===== src/rtl/block_data_memory.sv =====
// ---------------------------------------------------------------------------
// block_data_memory
//
// Block-granular data memory that responds to a cache controller's memory
// interface. It holds 2**ADDR_W blocks of DATA_W bits and imitates a slow
// main memory by stalling the requester for a fixed LATENCY.
//
// Each request goes through IDLE -> BUSY -> DONE -> IDLE. DONE is a single
// cycle in which requests are ignored. This gives the initiator one cycle
// to drop (or switch) its request after busywait falls.
//
// Optional feature (macro DMEM_ACCESS_CNT_EN):
//   Adds the rd_count and wr_count outputs. These are 16-bit wrapping
//   counters of completed reads and completed writes.
//
// Parameters:
//   LATENCY  cycles from acceptance to completion (values < 1 act as 1)
//   ADDR_W   block address width
//   DATA_W   block width in bits
//
// Ports:
//   clock          system clock, all state changes on posedge
//   reset          synchronous, active-high
//   mem_read       read request, held until busywait falls
//   mem_write      write request, held until busywait falls
//   mem_address    block address
//   mem_writedata  block to write
//   mem_readdata   fetched block (registered, held until the next read)
//   mem_busywait   combinational stall to the initiator
//   mem_err        sticky flag: read and write requested together
//   rd_count       completed reads   (DMEM_ACCESS_CNT_EN only)
//   wr_count       completed writes  (DMEM_ACCESS_CNT_EN only)
// ---------------------------------------------------------------------------
module block_data_memory #(
  parameter int LATENCY = 5,
  parameter int ADDR_W  = 6,
  parameter int DATA_W  = 32
) (
  input  logic              clock,
  input  logic              reset,
  input  logic              mem_read,
  input  logic              mem_write,
  input  logic [ADDR_W-1:0] mem_address,
  input  logic [DATA_W-1:0] mem_writedata,
  output logic [DATA_W-1:0] mem_readdata,
  output logic              mem_busywait,
  output logic              mem_err
`ifdef DMEM_ACCESS_CNT_EN
  ,
  output logic [15:0]       rd_count,
  output logic [15:0]       wr_count
`endif
);

  localparam int LAT   = (LATENCY < 1) ? 1 : LATENCY;
  localparam int CNT_W = (LAT > 1) ? $clog2(LAT) : 1;
  localparam logic [CNT_W-1:0] CNT_INIT = CNT_W'(LAT - 1);
  localparam int DEPTH = 1 << ADDR_W;

  typedef enum logic [1:0] {
    IDLE = 2'd0,
    BUSY = 2'd1,
    DONE = 2'd2
  } state_t;

  state_t            state;
  logic [CNT_W-1:0]  counter;
  logic [ADDR_W-1:0] addr_q;
  logic [DATA_W-1:0] wdata_q;
  logic              op_q;     // 1 = write, 0 = read

  logic [DATA_W-1:0] mem_array [DEPTH];

  logic req;
  logic illegal;
  logic complete;

  // A legal request is exactly one of read or write.
  assign req      = mem_read ^ mem_write;
  assign illegal  = mem_read & mem_write;
  assign complete = (state == BUSY) && (counter == '0);

  // Busywait rises in the same cycle that a legal request appears in IDLE.
  // It falls right after the completing edge moves the FSM into DONE.
  assign mem_busywait = (state == BUSY) || ((state == IDLE) && req);

  // NOTE: sequential state uses non-blocking assignments only, so every
  // register samples values from before the edge and ordering cannot race.
  always_ff @(posedge clock) begin
    if (reset) begin
      state        <= IDLE;
      counter      <= '0;
      addr_q       <= '0;
      wdata_q      <= '0;
      op_q         <= 1'b0;
      mem_readdata <= '0;
      mem_err      <= 1'b0;
    end else begin
      case (state)
        IDLE: begin
          if (illegal) begin
            mem_err <= 1'b1;
          end else if (req) begin
            addr_q  <= mem_address;
            wdata_q <= mem_writedata;
            op_q    <= mem_write;
            counter <= CNT_INIT;
            state   <= BUSY;
          end
        end
        BUSY: begin
          if (counter == '0) begin
            if (!op_q) begin
              mem_readdata <= mem_array[addr_q];
            end
            state <= DONE;
          end else begin
            counter <= counter - 1'b1;
          end
        end
        DONE: begin
          state <= IDLE;
        end
        default: begin
          state <= IDLE;
        end
      endcase
    end
  end

  // NOTE: the storage array has no reset branch. Clearing it would need a
  // port per word and would rule out RAM inference. Only the commit is gated
  // by reset, so a reset during BUSY drops the pending write.
  always_ff @(posedge clock) begin
    if (!reset && complete && op_q) begin
      mem_array[addr_q] <= wdata_q;
    end
  end

`ifdef DMEM_ACCESS_CNT_EN
  // Completed-access counters. They wrap naturally at 16'hFFFF.
  always_ff @(posedge clock) begin
    if (reset) begin
      rd_count <= '0;
      wr_count <= '0;
    end else if (complete) begin
      if (op_q) begin
        wr_count <= wr_count + 16'd1;
      end else begin
        rd_count <= rd_count + 16'd1;
      end
    end
  end
`endif

endmodule


===== config.mk =====
export PLATFORM = ihp-sg13g2
export DESIGN_NAME = block_data_memory
export DESIGN_NICKNAME = d
export VERILOG_FILES = /design/src/rtl/block_data_memory.sv
export SDC_FILE = /design/constraint.sdc
export NUM_CORES = 2
export LEC_CHECK = 0
export BUFFER_PORTS_ARGS = -buffer_cell sg13g2_buf_2
export CORE_MARGIN = 20
export CORE_UTILIZATION = 45
export CTS_CLUSTER_SIZE = 4
export DETAILED_ROUTE_END_ITERATION = 10
export GPL_TIMING_DRIVEN = 1
export PLACE_DENSITY = 0.6
export REMOVE_ABC_BUFFERS = 1
export SLEW_MARGIN = 25
export SYNTH_ARGS = -nofsm -noshare
export SYNTH_HDL_FRONTEND = slang
export SYNTH_SLANG_ARGS = --single-unit

===== constraint.sdc =====
create_clock -name clock -period 1.8 [get_ports clock]
set_input_delay 0.09 -clock clock [delete_from_list [all_inputs] [get_ports clock]]
set_output_delay 0.09 -clock clock [all_outputs]
set_load 0.05 [all_outputs]

# Word-level counts from Yosys, hierarchy flattened
# Memory sizes are Yosys's and may differ from the RTL's. A register that Yosys moved wholly into a read port is not among the register bits.
# Cells that the tools add are included.
# word_totals
inputBits,42
wordCells,41
output_inout_bits,34
mem_bits_rw,2048
mem_count,1
reg_bits,45
# memory_table
memory,words,word_bits,rd,rd_clocked_by_memory_dff,wr,line_no,source
mem_array,64,32,1,1,1,72,logic [DATA_W-1:0] mem_array [DEPTH];
# op_classes
muxes,10
eq_ne,5
reduce_logical,14
bitwise_logic,4
addsub,1
# op_table
operator,n
$mux W3,3
$reduce_and A3 Y1,3
$mux W2,3
$ne A2 B2 Y1 const B,3
$pmux W3 S2,1
$logic_and A1 B1 Y1,4
$pmux W2 S2,1
$reduce_and A4 Y1,1
$logic_not A3 Y1,1
$sub A3 B1 Y3 const B,1
$eq A2 B1 Y1 const B,1
$logic_not A2 Y1,1
$mux W1,2
$ne A2 B1 Y1 const B,1
$not A1 Y1,2
$reduce_and A2 Y1,1
$reduce_bool A2 Y1,1
$and A1 B1 Y1,1
$logic_not A1 Y1,1
$logic_or A1 B1 Y1,1
$xor A1 B1 Y1,1

# Longest topological paths before layout
# logic_depth
depth_word,6
depth_mapped,12
depth_no_buf,6

# Worst setup path before layout
# No wires, ideal clock.
# synth_path
kind,register -> register
from,register counter[1]
to,memory mem_array[53][10]
arrival_ps,1238
path_buffers,6
period_less_slack_ps,1360
path_stages_with_launch,13
required_time_ps,1678
path_slack_ps,440
setup_ps,122
cell_sequence,dfrbpq_1 buf_8 or3_1 buf_4 nor3_2 and2_2 buf_8 nand2_2 buf_8 nor2_2 buf_8 buf_16 mux2_1
# synth_via
elab_chain_cells,6
# synth_lines
element,line_no,source
"start, declared",67,logic [CNT_W-1:0] counter;
"start signal, assigned",118,counter <= counter - 1'b1;
$logic_not A3 Y1,81,assign complete = (state == BUSY) && (counter == '0);
$logic_and A1 B1 Y1,81,
$logic_and A1 B1 Y1 (2 in a row),135,if (!reset && complete && op_q) begin
$mux W1,135,
$mux W1 (not written as such),136,mem_array[addr_q] <= wdata_q;
"end, declared",72,
# Every way passes these cells.

==> summary.md <==
| Metric | Value |
|---|---|
| Ant diodes | `0` |
| Final nets | `11400` |
| Final setup violation count | `~760` |
| Max Root-Sink Buffers | `4` |
| Synth-to-layout area growth | `36.6%` |
| CP max stage delay | `370 ps` |
| Buf/Inv on CP | `4` |
| Core box area | `416000 um2` |
| Final core utilization | `between 60% and 70%` |
| Max-slew violations | `0` |
| Drt wl/cell | `45.6 um` |
| Worst setup SP type | `register` |
| Rel. slew slack | `about three quarters` |
| Fin crit period | `2050 ps` |
| Largest family of logic cells by synthesized area | `multiplexers` |
| Syn_area_per_cell | `~26 um2` |
| Total Power | `~0.16 W` |
| Worst endpoint data arrival time | `roughly 2400 ps` |
| Max layer used | `Metal5` |
| Hold Crit Depth | `4` |
| Post-DR vias/cell | `just over 6` |
| First-pass GRT wire length | `716 mm` |
| FMAX | `0.488 GHz` |
| IO Pins | `76` |
| Worst endpoint required time | `roughly 2200 ps` |
| Vias in the first global route | `between 70000 and 80000` |
| GP Congestion | `0.496` |
| Port Buffer Count | `75` |
| Synth Register Bits | `2125` |
| Routed WL | `about 520 mm` |
| Crit end category | `register` |
| DP Area | `between 200000 and 250000 um2` |
| Compound-gate portion of the synthesized area | `under 10%` |
| Post-synthesis simple-gate area fraction | `~3.0%` |
| Synthesized area | `189000 um2` |
| Post-route ant nets | `0` |
| CTS root buf | `buf_16` |
| Metal2 WL | `253 mm` |
| Period utilization | `114%` |
| Post-synthesis xor/xnor area fraction | `less than 1%` |
| Failing checks | `max-fanout violations, negative setup slack` |
| First drt pass iteration count | `5` |
| Clock-pin slew on the worst setup and hold paths | `20 ps` |
| Clock sink count | `roughly 2100` |
| Die height | `687 um` |
| DR DRC count | `0` |
| Yosys cell types | `36` |
| Area of the die | `473000 um2` |
| Critical Path, Cell by Cell | `buf_8 -> buf_1 -> mux4_1 -> mux2_1 -> a22oi_1 -> nand4_1 -> buf_4 -> a221oi_1 -> buf_2 -> a221oi_1` |
| Hold crit path type | `in -> reg` |
| Max-fanout violation count | `1` |
| R2R depth | `10` |
| Sequential cell area fraction in the yosys report | `55.2%` |
| WHS | `198 ps` |
| CP top delay family | `buffers and inverters` |
| Synth Instances | `between 7000 and 8000` |
| CTS tree | `built` |
| Worst-margin pin slew | `629 ps` |
| Crit-path max FO | `5` |
| Max Cap Viol | `0` |
| DR WL Metal3 | `250 mm` |
| Slowest cell on crit path | `nand4_1` |
| Fillers | `18700` |
| Final Hold Fails | `0` |
| RSZ-0062 raised after global routing | `yes` |
| CP Class | `reg -> reg` |
| Layout cell share with drive strength beyond 1 | `about a fifth` |
| Status | `complete, but fails checks` |
| Well-Tap Cells | `0` |
| Initial core utilization | `45.4%` |
| Most used cell along the critical path | `a221oi_1` |
| Worst Clk Skew | `approximately 14 ps` |
| Cts bufs inserted | `677` |
| Detailed placement HPWL | `~390 mm` |
| Routed Metal4 length | `18.3 mm` |
| Pleak | `around 13000 nW` |
| Initial antenna violation count | `4` |
| Final Non-Filler Cells | `11500` |
| Largest net degree at the start of global routing | `17` |
| Total track usage | `13.8%` |
| Power density cells | `616 nW/um2` |
| Initial DRC count | `4748` |
| Grt total ovfl | `0` |
| Htree depth | `7` |
| Placed cells | `between 10000 and 15000` |
| Clock Latency Late Sink | `500 ps` |
| Setup slack after layout | `-251 ps` |
| Row count | `170` |
| Final Cell Area | `roughly 260000 um2` |
| Via count | `about 70000` |
| Post-synthesis mux area share | `roughly a quarter` |
| Max VDD drop | `0.0284 V` |
| Die width | `687 um` |
| Synth warnings | `1` |
| Worst path depth | `10` |
-- state kept, by name, indices dropped and copies added, names as in the netlist --
register,cells
counter,3
mem_readdata,32
mem_err,1
wdata_q,32
state,2
op_q,1
addr_q,6
mem_array,2048
-- synth_stat cells, drive strengths merged --
master | n | share of area [%]
mux2 | 2419 | 23
dfrbpq | 2125 | 55
buf | 882 | 9.3
a22oi | 341 | 2.0
a221oi | 226 | 1.7
nand2 | 185 | 0.78
a21oi | 182 | 0.88
o21ai | 161 | 0.77
mux4 | 150 | 3.0
nor2 | 126 | 0.56
a21o | 97 | 0.65
nand2b | 63 | 0.30
inv | 54 | 0.16
nand3 | 46 | 0.22
and2 | 45 | 0.22
nor3 | 29 | 0.15
and4 | 25 | 0.19
nor2b | 21 | 0.10
or2 | 20 | 0.096
nand3b | 16 | 0.11
nor4 | 16 | 0.092
and3 | 15 | 0.10
nand4 | 11 | 0.063
or3 | 8 | 0.054
or4 | 1 | 0.0077
tiehi | 1 | 0.0038
xor2 | 1 | 0.0077
-- worst paths after layout --
path / slack [ps] / from / endpoint
setup / recovery: -250 / addr_q[1] / mem_readdata[29]
hold reg to reg: 290 / mem_err / mem_err
setup reg to reg: -250 / addr_q[1] / mem_readdata[29]
hold / removal: 200 / mem_read / mem_err
-- logic make-up (layout without fill, tap and decap cells) --
| family | Yosys count | after routing |
|---|---|---|
| multiplexers | 2569 | 2569 |
| flip-flops | 2125 | 2125 |
| AO/OA/AOI/OAI | 1007 | 1007 |
| buffers and inverters | 936 | 3006 |
| AND/OR/NAND/NOR | 627 | 627 |
| other | 1 | 2125 |
| XOR/XNOR | 1 | 1 |
-- power by group --
| part | internal, W | switching [W] | total, W |
|---|---|---|---|
| logic | 0.00375 | 0.00495 | 0.00870 |
| registers | 0.0645 | 0.000336 | 0.0648 |
| clock network | 0.0631 | 0.0220 | 0.0851 |
-- per-layer routing --
layer / GRT usage [%] / up-vias
Metal1: - / 34800
Metal4: 0.482 / 72
Metal2: 30.9 / 34700
Metal3: 24.2 / 1973
Metal5: 0.160 / -
-- stage by stage --
stage / setup slack [ps] / setup TNS [ps]
final: -251 / -39290
after global routing: -282 / -148440
after CTS: -247 / -11600
after detailed placement: -619 / -260430
after global placement: -558 / -179030
after floorplan: -10940 / -
-- timing repair --
item	in CTS	in global routing
setup buffers	134	72
gates resized for setup	428	119
setup endpoints to repair	1673	1438
hold buffers	77	1
endpoints found under the hold margin	45	1
pin swaps	145	110
-- cells in the final DEF (no fill, tap or decap), types with 38 or more instances in the layout --
cell type,n
tiehi,2125
o21ai_1,161
nand2_2,38
nor2_2,46
nand2_1,147
and2_1,38
buf_2,450
buf_4,199
nor2_1,80
a221oi_1,226
mux4_1,150
buf_16,1008
nand2b_1,61
inv_1,53
a21o_1,92
a22oi_1,341
a21oi_1,149
mux2_1,2409
buf_8,479
nand3_1,46
dfrbpq_1,2122
buf_1,736
dlygate4sd3_1,78
-- worst reg2reg max path: stages (launching register included) --
cell and delay (ps):
dfrbpq_2 250, buf_8 120, buf_1 100, mux4_1 250, mux2_1 170, a22oi_1 100
nand4_1 370, buf_4 180, a221oi_1 180, buf_2 150, a221oi_1 60
-- final cells by class --
type	count	area, um2	share of cell area (%)
inverters	54	301	0.117
clock inverters	2	12.7	0.00493
clock buffers	785	35600	13.8
multi-input cells	4204	67200	26.1
tie cells	2125	15400	5.99
flip-flops and latches	2125	104000	40.4
repair buffers	2165	35000	13.6
Note: power is estimated with default switching activity, not from simulation.
